[src/rtl/piso8_tx_if.sv]
// Load handshake and serial output bundle for piso8_tx.
// master: word source / serial sink; slave: the transmitter.
interface piso8_tx_if #(
    parameter int WIDTH = 8
);
    logic             load_valid;
    logic             load_ready;
    logic [WIDTH-1:0] load_data;
    logic             ser_out;
    logic             ser_valid;
    logic             busy;
    logic             done;

    modport master (
        output load_valid,
        output load_data,
        input  load_ready,
        input  ser_out,
        input  ser_valid,
        input  busy,
        input  done
    );

    modport slave (
        input  load_valid,
        input  load_data,
        output load_ready,
        output ser_out,
        output ser_valid,
        output busy,
        output done
    );
endinterface

[src/rtl/piso8_tx.sv]
// piso8_tx: parallel-in/serial-out transmitter, one bit per enabled clock.
// Optional macro PARITY_EN appends an XOR parity bit after the data bits.
module piso8_tx #(
    parameter int WIDTH     = 8,
    parameter bit MSB_FIRST = 1'b0
) (
    input  logic      Clk,
    input  logic      Res,
    input  logic      En,
    piso8_tx_if.slave bus
);
    localparam int CW = $clog2(WIDTH + 1);
    localparam logic [CW-1:0] LAST = CW'(WIDTH - 1);

`ifdef PARITY_EN
    typedef enum logic [1:0] {
        IDLE,
        SHIFT,
        PARITY
    } state_t;
`else
    typedef enum logic [1:0] {
        IDLE,
        SHIFT
    } state_t;
`endif

    state_t           state_q;
    logic [WIDTH-1:0] shreg_q;
    logic [WIDTH-1:0] shreg_d;
    logic [CW-1:0]    cnt_q;
    logic             ready_q;
    logic             busy_q;
    logic             valid_q;
    logic             sout_q;
    logic             sout_d;
    logic             first_d;
    logic             done_q;
`ifdef PARITY_EN
    logic             par_q;
`endif

    // Shift direction: next register contents, bit shown after the shift,
    // and the bit shown first when a word is captured.
    always_comb begin
        shreg_d = shreg_q;
        sout_d  = 1'b0;
        first_d = 1'b0;
        if (MSB_FIRST) begin
            shreg_d = {shreg_q[WIDTH-2:0], 1'b0};
            sout_d  = shreg_q[WIDTH-2];
            first_d = bus.load_data[WIDTH-1];
        end else begin
            shreg_d = {1'b0, shreg_q[WIDTH-1:1]};
            sout_d  = shreg_q[1];
            first_d = bus.load_data[0];
        end
    end

    // Transmit FSM; every output is a register updated with the state.
    always_ff @(posedge Clk) begin
        if (Res) begin
            state_q <= IDLE;
            shreg_q <= '0;
            cnt_q   <= '0;
            ready_q <= 1'b1;
            busy_q  <= 1'b0;
            valid_q <= 1'b0;
            sout_q  <= 1'b0;
            done_q  <= 1'b0;
`ifdef PARITY_EN
            par_q   <= 1'b0;
`endif
        end else begin
            done_q <= 1'b0;
            case (state_q)
                IDLE: begin
                    if (bus.load_valid) begin
                        state_q <= SHIFT;
                        shreg_q <= bus.load_data;
                        cnt_q   <= '0;
                        ready_q <= 1'b0;
                        busy_q  <= 1'b1;
                        valid_q <= 1'b1;
                        sout_q  <= first_d;
`ifdef PARITY_EN
                        par_q   <= ^bus.load_data;
`endif
                    end
                end
                SHIFT: begin
                    if (En) begin
                        shreg_q <= shreg_d;
                        cnt_q   <= cnt_q + CW'(1);
                        if (cnt_q == LAST) begin
`ifdef PARITY_EN
                            state_q <= PARITY;
                            sout_q  <= par_q;
`else
                            state_q <= IDLE;
                            ready_q <= 1'b1;
                            busy_q  <= 1'b0;
                            valid_q <= 1'b0;
                            sout_q  <= 1'b0;
                            done_q  <= 1'b1;
`endif
                        end else begin
                            sout_q <= sout_d;
                        end
                    end
                end
`ifdef PARITY_EN
                PARITY: begin
                    if (En) begin
                        state_q <= IDLE;
                        ready_q <= 1'b1;
                        busy_q  <= 1'b0;
                        valid_q <= 1'b0;
                        sout_q  <= 1'b0;
                        done_q  <= 1'b1;
                    end
                end
`endif
                default: begin
                    state_q <= IDLE;
                    ready_q <= 1'b1;
                    busy_q  <= 1'b0;
                    valid_q <= 1'b0;
                    sout_q  <= 1'b0;
                end
            endcase
        end
    end

    assign bus.load_ready = ready_q;
    assign bus.busy       = busy_q;
    assign bus.ser_valid  = valid_q;
    assign bus.ser_out    = sout_q;
    assign bus.done       = done_q;
endmodule

[src/flat_wrapper.sv]
// flat-port wrapper written by rule: the top's interface ports become plain ports
module piso8_tx_flat 
#(
    parameter int WIDTH     = 8,
    parameter bit MSB_FIRST = 1'b0
)
  (Clk, Res, En, bus_load_valid, bus_load_data, bus_load_ready, bus_ser_out, bus_ser_valid, bus_busy, bus_done);
  piso8_tx_if #(.WIDTH(WIDTH)) bus_i ();
  input  logic Clk;
  input  logic Res;
  input  logic En;
  input wire logic [$bits(bus_i.load_valid)-1:0] bus_load_valid;
  input wire logic [$bits(bus_i.load_data)-1:0] bus_load_data;
  output wire logic [$bits(bus_i.load_ready)-1:0] bus_load_ready;
  output wire logic [$bits(bus_i.ser_out)-1:0] bus_ser_out;
  output wire logic [$bits(bus_i.ser_valid)-1:0] bus_ser_valid;
  output wire logic [$bits(bus_i.busy)-1:0] bus_busy;
  output wire logic [$bits(bus_i.done)-1:0] bus_done;
  assign bus_i.load_valid = bus_load_valid;
  assign bus_i.load_data = bus_load_data;
  assign bus_load_ready = bus_i.load_ready;
  assign bus_ser_out = bus_i.ser_out;
  assign bus_ser_valid = bus_i.ser_valid;
  assign bus_busy = bus_i.busy;
  assign bus_done = bus_i.done;
  piso8_tx #(.WIDTH(WIDTH), .MSB_FIRST(MSB_FIRST)) u_core (.Clk(Clk), .Res(Res), .En(En), .bus(bus_i));
endmodule
[config.mk]
export PLATFORM = asap7
export DESIGN_NAME = piso8_tx_flat
export DESIGN_NICKNAME = d
export VERILOG_FILES = /design/src/rtl/piso8_tx_if.sv /design/src/rtl/piso8_tx.sv /design/src/flat_wrapper.sv
export SDC_FILE = /design/constraint.sdc
export NUM_CORES = 1
export LEC_CHECK = 0
export BUFFER_PORTS_ARGS = -buffer_cell BUFx2_ASAP7_75t_R
export CAP_MARGIN = 10
export CORE_MARGIN = 2.5
export CORE_UTILIZATION = 45
export CORNER = BC
export DETAILED_ROUTE_END_ITERATION = 8
export HOLD_SLACK_MARGIN = 5.0
export PLACE_DENSITY = 0.71
export SLEW_MARGIN = 20
export SYNTH_ARGS = -nofsm -noshare
export SYNTH_HDL_FRONTEND = slang
export SYNTH_SLANG_ARGS = --single-unit
export TNS_END_PERCENT = 1
[constraint.sdc]
# times in ps, capacitances in fF
create_clock -name Clk -period 200 [get_ports Clk]
set_input_delay 50 -clock Clk [delete_from_list [all_inputs] [get_ports Clk]]
set_output_delay 50 -clock Clk [all_outputs]
set_load 1 [all_outputs]
# ---- Word level (Yosys, flattened, before mapping)
# Index checks and enable logic that the tools add are counted.
dict set report totals {
  output_inout_bits 5
  regBits 18
  word_cells 44
  inputBits 12
}
dict set report op_classes {
  eq_ne 5
  n_reduce_logical 6
  bitwise 2
  add_sub_neg 1
  mux 23
}
# operator count
set op_table {}
lappend op_table {{$mux W8} 2}
lappend op_table {{$pmux W8 S2} 1}
lappend op_table {{$mux W1} 10}
lappend op_table {{$mux W4} 2}
lappend op_table {{$pmux W4 S2} 1}
lappend op_table {{$mux W2} 3}
lappend op_table {{$pmux W1 S2} 3}
lappend op_table {{$reduce_and A3 Y1} 2}
lappend op_table {{$add A4 B1 Y4 const B} 1}
lappend op_table {{$eq A4 B3 Y1 const B} 1}
lappend op_table {{$ne A2 B2 Y1 const B} 2}
lappend op_table {{$pmux W2 S2} 1}
lappend op_table {{$reduce_or A3 Y1} 1}
lappend op_table {{$eq A2 B1 Y1 const B} 1}
lappend op_table {{$logic_not A2 Y1} 1}
lappend op_table {{$ne A2 B1 Y1 const B} 1}
lappend op_table {{$not A1 Y1} 2}
lappend op_table {{$reduce_and A2 Y1} 1}
lappend op_table {{$reduce_bool A2 Y1} 1}

# ---- Longest topological paths before layout
# Gate-level depths: netlist of run 1.
dict set report depth {
  word_depth 4
  mapped_depth 5
  ltp_nobuf 4
}

# ---- Worst setup path before layout of run 1
# No wires, ideal clock.
dict set report synth_path {
  path_type {reg-to-reg}
  start {reg, netlist name u_core.bus.busy}
  end {reg u_core.shreg_q[5]}
  period_less_slack_ps 150.5
  arrival_ps 136.4
  slack_ps 49.5
  required_ps 185.9
  path_buffers 1
  stages_incl_launch_ff 6
  setup_time_ps 14.1
  path_cell_list {DFFHQNx1 BUFx12f AND2x4 AO21x2 OA211x2 AOI211x1}
}
# element line_no
set synth_rtl {}
lappend synth_rtl {{end signal: assignment} piso8_tx.sv:80} ;# shreg_q <= bus.load_data;
lappend synth_rtl {{end signal: assignment} piso8_tx.sv:93} ;# shreg_q <= shreg_d;
lappend synth_rtl {{end: declaration} piso8_tx.sv:29} ;# logic [WIDTH-1:0] shreg_q;

# ---- Worst setup path after layout of run 1
dict set report layout_path {
  start {reg u_core.busy_q (netlist: u_core.bus.busy)}
  end {out bus_busy}
}
# element line_no
set layout_rtl {}
lappend layout_rtl {{start: declaration} piso8_tx.sv:33} ;# logic busy_q;
lappend layout_rtl {{start signal: assignment} piso8_tx.sv:67} ;# busy_q <= 1'b0;
lappend layout_rtl {{start signal: assignment} piso8_tx.sv:83} ;# busy_q <= 1'b1;
lappend layout_rtl {{start signal: assignment} piso8_tx.sv:102} ;# busy_q <= 1'b0;
lappend layout_rtl {{end: declaration} flat_wrapper.sv:17} ;# output wire logic [$bits(bus_i.busy)-1:0] bus_busy;
# No word-level cell between the ends.

==> results of run 1 <==
[power breakdown]
group	internal (mW)	total (mW)	leakage [nW]	switching, mW
registers	0.121	0.127	2.41	0.00540
clock network	0.0267	0.0627	0.174	0.0360
logic	0.0232	0.0461	4.34	0.0229
total	0.171	0.235	6.92	0.0643
[cells in the final DEF, fill, tap and decap left out, drive strengths merged]
master,count
OR3,4
NAND2,8
AND2,4
AO21,3
DFFHQN,15
AO32,1
AND4,1
OR4,3
OA211,7
AOI211,5
OR2,1
BUF,24
INV,11
AO221,3
AOI21,5
OA21,1
NOR2,4
[flip-flops by register name (all words and copies together) (netlist names)]
register               flops
u_core.shreg_q             7
u_core.bus.ser_out         1
u_core.bus.done            1
u_core.cnt_q               4
u_core.bus.busy            1
u_core.bus.load_ready      1
[cells by family after synthesis]
group	Yosys count	share of synthesized area, %
compound gates	25	29.5
buf+inv	15	9.24
simple gates	25	21.2
flops	15	40.2
[how the worst max path moves through the flow]
stage | from | to | cells after the start
3_3_place_gp | u_core.bus.busy | u_core.shreg_q[2] | 4
6_report | u_core.bus.busy | bus_busy | 2
2_1_floorplan | u_core.bus.busy | u_core.shreg_q[5] | 5
3_5_place_dp | bus_load_valid | u_core.shreg_q[3] | 5
5_1_grt | u_core.bus.busy | bus_busy | 2
4_1_cts | u_core.bus.busy | bus_ser_valid | 2
[layer usage]
layer / vias up / track usage, % / share of wire (%)
M1: 321 / - / -
M2: 380 / 5.87 / 41
M3: 36 / 4.18 / 40
M4: 7 / 2.62 / 15
M5: 0 / 0.578 / 2.9
M6: 0 / 0 / 0
M7: - / 0 / 0
[worst min-delay path: stages]
cell and delay, ps:
BUFx2 11, INVx1 11, NAND2x1 7
[through the flow]
step                worst slack (ps)  hold slack [ps]
floorplan                       49.5             37.8
global placement                39.2             39.2
detailed placement              38.1             40.1
CTS                             20.7             35.6
global route                    15.8             36.2
finish                          22.1             36.3
[layout make-up]
type                    instances  area (um^2)  share of cell area (%)
multi-input cells              50         5.51                    41.7
well taps                      34        0.991                    7.51
flip-flops and latches         15         4.37                    33.1
repair buffers                 20         1.52                    11.5
clock buffers                   4        0.292                    2.21
inverters                      11        0.525                    3.97
==> out/qor.yml, run 1 <==
status:
  status: "finished, final reports clean"
layout:
  n_antenna_cell: 0
  nFillCells: 129
  drive_gt1_share_pct: 39.0
  final_area_um2: 13.2
  layoutNonFillerInstCount: 134
  area_growth_pct: 21.3
  fin_util_pct: 59.2
  nNetsFinal: 113
logic_synthesis:
  post_synth.cell_area_avg_um2: 0.136
  yosys-top-cells-area: "DFFHQNx1 (40%), AOI211x1 (8.0%), OA211x2 (7.5%), NAND2x1 (6.4%), AOI21x1 (5.4%)"
  yosysTopAreaCell: "DFFHQNx1"
  syn_nets: 92
  ys_types: 21
  synthArstFlopShare_pct: 0
  ys_seq_area_share_pct: 40.2
  ys_ff_latch: 15
  ys_warn_count: 1
  syn-cell-area_um2: 10.9
  synth.top_cell.area_share_pct: 40.2
  ys.flop_type: "DFFHQNx1"
  postSynthCellCount: 80
  synth_most_common_cell: "DFFHQNx1"
  synth_common_cells: "DFFHQNx1 (15), INVx1 (10), NAND2x1 (8)"
timing:
  slew_headroom_pct: 82.5
  hold_viol_final: 0
  tightestPinTransition_ps: 56.0
  setup_viol: 0
  finalCritPeriodShare_pct: 88.9
  fmax_mhz: 5620
  setup_tns_ps: 0
  rsz0062_at_grt: "no"
  fin_crit_ps: 178
  maxSlewViolCount: 0
  finClkSkew_ps: 2.14
placed_design:
  place_hpwl_um: 172
  dp_cells: 130
  placed_area_um2: 12.9
  place.gp.congestion: 0.467
  io_buffers: 16
global_route:
  grtUsageTotal_pct: 2.67
  grt_pass1_wl_um: 337
  grt_max_degree: 13
  grt_pass1_vias: 707
  grt-ovfl-total: 0
setup_path:
  crit_required_ps: 150
  reg2regPathDepth: 4
  crit_path_top_delay_cell: "DFFHQNx1"
  r2r_end: "u_core.shreg_q[3]"
  crit_fanout: 9
  worstPathArrival_ps: 128
  r2r_slack_ps: 33
  crit_family: "flip-flops"
  r2r_start: "u_core.bus.busy"
  max_stage_delay_ps: 60
  path_cells: "INVx4 > BUFx2"
  endpoint_kind: "primary output"
  critPathLaunchType: "flip-flop"
  crit_buf_inv: 2
  path_class: "flip-flop to primary output"
routing:
  wl_m3_um: 82
  viasPerCell: 5.55
  wl_m4_um: 31
  routed_wl_um: 204
  drcViolationCount: 0
  drt-initial-drc-count: 25
  dr_total_vias: 744
  antenna_left: 0
  m2Wirelength_um: 83
  first_pass_iters: 2
  wire_per_inst_um: 1.52
cts:
  clk_pin_slew_worst_paths_ps: 20
  post_cts_resize_count: 0
  cts_made_buffers: 3
  cts_setup_buffers: 0
  clockRootBuffer: "BUFx2"
  clock_path_buffers: 2
  cts_tree: "done"
  cts-hold-fix-buffers: 0
  h-tree-depth: 1
  clock-sinks: 15
  clkLatencyLatePin_ps: 32
die:
  num_io_pins: 17
  die_area_um2: 98.4
  die_w_um: 9.92
  core_um2: 22.3
  initial_utilization_pct: 48.8
  num_rows: 17
  die_y_um: 9.92
pwr:
  finalPower_mw: 0.235
  peakVddDrop_v: 0.00768
  powerDensity_nw_per_um2: 17800
  total_leakage_power_nw: 6.92
min_path:
  min_from: "Res"
  hold_end: "u_core.bus.load_ready"
  min_path_cells: 3
  min_path_type: "input port to flip-flop"
run:
  cap_violations: 0
Note: power is estimated with default switching activity, not from simulation.
==> run 2, diff against run 1 <==
--- a/config.mk
+++ b/config.mk
@@ -8,11 +8,12 @@
 export BUFFER_PORTS_ARGS = -buffer_cell BUFx2_ASAP7_75t_R
 export CAP_MARGIN = 10
 export CORE_MARGIN = 2.5
-export CORE_UTILIZATION = 45
+export CORE_UTILIZATION = 40
 export CORNER = BC
 export DETAILED_ROUTE_END_ITERATION = 8
 export HOLD_SLACK_MARGIN = 5.0
-export PLACE_DENSITY = 0.71
+export PLACE_DENSITY = 0.64
+export SETUP_SLACK_MARGIN = 15.0
 export SLEW_MARGIN = 20
 export SYNTH_ARGS = -nofsm -noshare
 export SYNTH_HDL_FRONTEND = slang
==> out/qor.yml, run 2 (same netlist as run 1, synthesis figures left out) <==
status:
  status: "finished, final reports clean"
setup_path:
  crit_required_ps: 150  # about the same
  endpoint_kind: "primary output"
  critPathLaunchType: "flip-flop"
  crit_fanout: 9  # unchanged
  path_class: "flip-flop to primary output"
  worstPathArrival_ps: 127  # about the same
cts:
  clk_pin_slew_worst_paths_ps: 19  # about the same
  clockRootBuffer: "BUFx2"
  clkLatencyLatePin_ps: 32  # about the same
  h-tree-depth: 1  # unchanged
  clock-sinks: 15  # unchanged
  cts_setup_buffers: 0  # unchanged
  cts_tree: "done"
  cts-hold-fix-buffers: 0  # unchanged
  cts_made_buffers: 3  # unchanged
  clock_path_buffers: 2  # unchanged
global_route:
  grtUsageTotal_pct: 2.54  # -0.12 points
  grt-ovfl-total: 0  # unchanged
  grt_pass1_wl_um: 331  # -1.8%
  grt_max_degree: 13  # unchanged
  grt_pass1_vias: 688  # -2.7%
timing:
  fin_crit_ps: 177  # -0.811 ps
  tightestPinTransition_ps: 52.0  # -4.02 ps
  slew_headroom_pct: 83.7  # +1.3 points
  finClkSkew_ps: 2.14  # +0.00266 ps
  setup_viol: 0  # unchanged
  fmax_mhz: 5650  # +0.46%
  setup_tns_ps: 0  # unchanged
  hold_viol_final: 0  # unchanged
  rsz0062_at_grt: "no"
  finalCritPeriodShare_pct: 88.5  # -0.41 points
  maxSlewViolCount: 0  # unchanged
die:
  die_y_um: 10.2  # +3.0%
  num_io_pins: 17  # unchanged
  initial_utilization_pct: 43.7  # -5.1 points
  die_w_um: 10.2  # +3.0%
  core_um2: 24.9  # +12%
  die_area_um2: 104  # +6.1%
  num_rows: 18  # +1
placed_design:
  place.gp.congestion: 0.456  # -2.4%
  place_hpwl_um: 159  # -7.2%
  io_buffers: 16  # unchanged
layout:
  top_regs: "u_core.shreg_q x7, u_core.cnt_q x4"
  nNetsFinal: 111  # -1.8%
  top_register: "u_core.shreg_q"
  multi_input_area_um2: 5.51  # unchanged
  drive_gt1_share_pct: 38.8  # -0.22 points
  mostFrequentLayoutCell: "BUFx2"
  nFillCells: 155  # +20%
  fin_util_pct: 52.6  # -6.6 points
  n_antenna_cell: 0  # unchanged
  layout.area.seq_um2: 4.39  # +0.33%
  area_growth_pct: 20.4
  layout_common_cells: "BUFx2 (20), DFFHQNx1 (14), INVx1 (10)"
  largest_reg_flops: 7  # unchanged
routing:
  viasPerCell: 5.54  # -0.27%
  antenna_left: 0  # unchanged
  dr_total_vias: 742  # -0.27%
  drt-initial-drc-count: 26  # +4.0%
  first_pass_iters: 2  # unchanged
  wire_per_inst_um: 1.51  # -0.49%
  routed_wl_um: 203  # -0.49%
  drcViolationCount: 0  # unchanged
pwr:
  powerDensity_nw_per_um2: 17800  # about the same
  total_leakage_power_nw: 6.83  # -1.4%
  peakVddDrop_v: 0.00585  # -24%
min_path:
  min_path_type: "input port to flip-flop"
run:
  cap_violations: 0  # unchanged
[run 2: repair_timing]
action | 4_1_cts | 5_1_grt
resized for setup | 0 | 1
endpoints found under the setup margin | 0 | 2
hold endpoints to repair | 0 | 0
[run 2: power breakdown]
part | leakage [nW] | total, mW | internal [mW] | switching (mW)
logic | 4.21 | 0.0441 | 0.0218 | 0.0223
clock network | 0.174 | 0.0623 | 0.0267 | 0.0357
registers | 2.45 | 0.127 | 0.121 | 0.00550
[run 2: worst paths after layout]
kind / from / end / slack, ps / cells past startpoint
worst max register to register: u_core.bus.busy / u_core.shreg_q[2] / 34 / 4
worst min register to register: u_core.shreg_q[3] / u_core.shreg_q[3] / 40 / 1
worst min-delay path: Res / u_core.shreg_q[6] / 38 / 2
worst max-delay path: u_core.bus.busy / bus_ser_valid / 23 / 2
[run 2: per-stage QoR]
step / area, um^2 / std cells / hold slack, ps / total power [mW] / setup WS, ps
floorplan: 10.9 / 80 / 37.8 / 0.166 / 49.5
detailed placement: 12.8 / 130 / 39.1 / 0.175 / 33.6
finish: 13.1 / 134 / 38.1 / 0.233 / 22.9
CTS: 13.1 / 134 / 37.8 / 0.235 / 16.1
global route: 13.1 / 134 / 37.1 / 0.241 / 16.8
global placement: 12.8 / 130 / 39.6 / 0.175 / 34.2
[run 2: layout make-up]
| cell class | count | area share [%] |
|---|---|---|
| repair buffers | 18 | 10.2 |
| clock buffers | 4 | 2.22 |
| multi-input cells | 50 | 42.0 |
| well taps | 36 | 8.01 |
| inverters | 11 | 4.00 |
| flip-flops and latches | 15 | 33.5 |
[run 2: metal layers]
| metal | vias up | routed length [um] | track usage [%] |
|---|---|---|---|
| M1 | 317 | - | - |
| M2 | 385 | 79 | 5.61 |
| M3 | 30 | 83 | 3.44 |
| M4 | 10 | 29 | 2.69 |
| M5 | 0 | 10 | 1.08 |
| M6 | 0 | 0 | 0 |
| M7 | - | 0 | 0 |
[run 2: critical path: stages (launching register included)]
cell and delay (ps):
DFFHQNx2 60, INVx4 16, BUFx2 17
==> run 3, diff against run 2 <==
--- a/config.mk
+++ b/config.mk
@@ -13,7 +13,7 @@
 export DETAILED_ROUTE_END_ITERATION = 8
 export HOLD_SLACK_MARGIN = 5.0
 export PLACE_DENSITY = 0.64
-export SETUP_SLACK_MARGIN = 15.0
+export SETUP_SLACK_MARGIN = 10.0
 export SLEW_MARGIN = 20
 export SYNTH_ARGS = -nofsm -noshare
 export SYNTH_HDL_FRONTEND = slang
==> constraint.sdc (replaced) <==
# times in ps, capacitances in fF
create_clock -name Clk -period 180 [get_ports Clk]
set_input_delay 45 -clock Clk [delete_from_list [all_inputs] [get_ports Clk]]
set_output_delay 45 -clock Clk [all_outputs]
set_load 1 [all_outputs]
==> out/qor.yml, run 3 (same netlist as run 1, synthesis figures left out) <==
timing:
  setup_viol: 0  # unchanged
  finalCritPeriodShare_pct: 90.3
  maxSlewViolCount: 0  # unchanged
  rsz0062_at_grt: "no"
  hold_viol_final: 0  # unchanged
  tightestPinTransition_ps: 51.8  # -0.271 ps
  fmax_mhz: 6150
  fin_ws_ps: 17.4  # -5.54 ps
  finClkSkew_ps: 1.99  # -0.146 ps
  slew_headroom_pct: 83.8  # +0.085 points
  setup_tns_ps: 0  # unchanged
  fin_crit_ps: 163
routing:
  drt-initial-drc-count: 10  # -62%
  wl_m4_um: 33  # +14%
  m2Wirelength_um: 80  # +1.3%
  routed_wl_um: 217  # +6.9%
  dr_total_vias: 801  # +8.0%
  first_pass_iters: 2  # unchanged
  antenna_left: 0  # unchanged
  wire_per_inst_um: 1.55  # +2.3%
  viasPerCell: 5.72  # +3.3%
  wl_m3_um: 91  # +9.6%
  drcViolationCount: 0  # unchanged
global_route:
  grt_use_m3_pct: 4.51  # +1.1 points
  grt-busiest-layer: "M2"
  grtUsageTotal_pct: 2.73  # +0.18 points
  grt-ovfl-total: 0  # unchanged
  grt_max_degree: 13  # unchanged
  grt_pass1_wl_um: 352  # +6.3%
  grt_pass1_vias: 736  # +7.0%
  global_route.usage.m4_pct: 2.30  # -0.40 points
  grt_use_m2_pct: 5.37  # -0.23 points
die:
  die_area_um2: 104  # unchanged
  core_um2: 24.9  # unchanged
  num_io_pins: 17  # unchanged
  num_rows: 18  # unchanged
  initial_utilization_pct: 43.7  # unchanged
  die_w_um: 10.2  # unchanged
  die_y_um: 10.2  # unchanged
layout:
  area_growth_pct: 25.2
  drive_gt1_share_pct: 42.3  # +3.5 points
  top_regs: "u_core.shreg_q x7, u_core.cnt_q x4"
  nFillCells: 136  # -12%
  top_register: "u_core.shreg_q"
  nNetsFinal: 117  # +5.4%
  mostFrequentLayoutCell: "BUFx2"
  largest_reg_flops: 7  # unchanged
  n_antenna_cell: 0  # unchanged
  layout_common_cells: "BUFx2 (20), DFFHQNx1 (14), INVx1 (10)"
min_path:
  min_from: "Res"
  min_path_type: "input port to flip-flop"
cts:
  clock_path_buffers: 2  # unchanged
  cts_tree: "done"
  cts_made_buffers: 3  # unchanged
  clock-sinks: 15  # unchanged
  h-tree-depth: 1  # unchanged
  cts-hold-fix-buffers: 0  # unchanged
  clockRootBuffer: "BUFx2"
  clkLatencyLatePin_ps: 32  # about the same
  clk_pin_slew_worst_paths_ps: 20  # about the same
pwr:
  powerDensity_nw_per_um2: 19500  # +9.4%
  peakVddDrop_v: 0.00695  # +19%
  total_leakage_power_nw: 7.32  # +7.3%
setup_path:
  reg2regPathDepth: 4  # unchanged
  crit_start: "u_core.bus.busy"
  crit_path_top_delay_cell: "DFFHQNx2"
  crit_fanout: 7  # -2
  critPathLaunchType: "flip-flop"
  r2r_slack_ps: 20  # -14 ps
  worstPathArrival_ps: 118  # -9 ps
  crit_family: "flip-flops"
  path_class: "flip-flop to primary output"
  crit_buf_inv: 2  # unchanged
  r2r_start: "u_core.bus.busy"
  max_stage_delay_ps: 56  # -3 ps
  r2r_end: "u_core.shreg_q[4]"
  path_cells: "INVx4 > BUFx2"
  endpoint_kind: "primary output"
  crit_required_ps: 135  # -15 ps
  path_depth: 2  # unchanged
  cp-endpoint: "bus_ser_valid"
placed_design:
  io_buffers: 16  # unchanged
  place.gp.congestion: 0.452  # -0.83%
  post-place-ws_ps: 23.0  # -10.6 ps
  place_hpwl_um: 177  # +11%
status:
  status: "finished, final reports clean"
run:
  cap_violations: 0  # unchanged
-- run 3: cell count changes in the layout (fill, tap and decap cells not counted) --
cell	previous run	this run
BUFx3	2	8
-- run 3: area by class of cell --
| type | count | area, um^2 | area share [%] |
|---|---|---|---|
| well taps | 36 | 1.05 | 7.70 |
| repair buffers | 24 | 1.87 | 13.7 |
| clock buffers | 4 | 0.292 | 2.14 |
| flip-flops and latches | 15 | 4.39 | 32.2 |
| multi-input cells | 50 | 5.51 | 40.4 |
| inverters | 11 | 0.525 | 3.85 |
-- run 3: what timing repair did --
action,CTS,global route
endpoints found under the setup margin,0,2
resized for setup,0,1
setup buffers,0,3
-- run 3: how the worst min path moves through the flow --
stage               cells past startpoint                end  slack [ps]
global placement                        1  u_core.shreg_q[3]          39
finish                                  2  u_core.shreg_q[6]          32
detailed placement                      1  u_core.shreg_q[4]          39
global route                            2  u_core.shreg_q[6]          32
CTS                                     2    u_core.cnt_q[1]          33
floorplan                               1  u_core.shreg_q[5]          38
-- run 3: routing by layer --
metal / part of all wire, % / vias up
M7: 0 / -
M6: 0 / 0
M5: 5.5 / 0
M4: 15 / 11
M3: 42 / 40
M2: 37 / 421
M1: - / 329
-- run 3: power breakdown --
part           switching, mW  internal, mW
logic                 0.0264        0.0281
clock network         0.0410        0.0297
registers            0.00553         0.135
-- run 3: per-stage QoR --
step	cells	hold slack [ps]	area [um^2]	utilization [%]	total power [mW]
2_1_floorplan	80	37.8	10.9	-	0.184
3_3_place_gp	133	39.5	13.1	52.4	0.197
3_5_place_dp	133	39.5	13.1	52.4	0.197
4_1_cts	137	32.6	13.4	53.6	0.264
5_1_grt	140	31.6	13.6	54.7	0.273
6_report	140	32.0	13.6	54.7	0.266
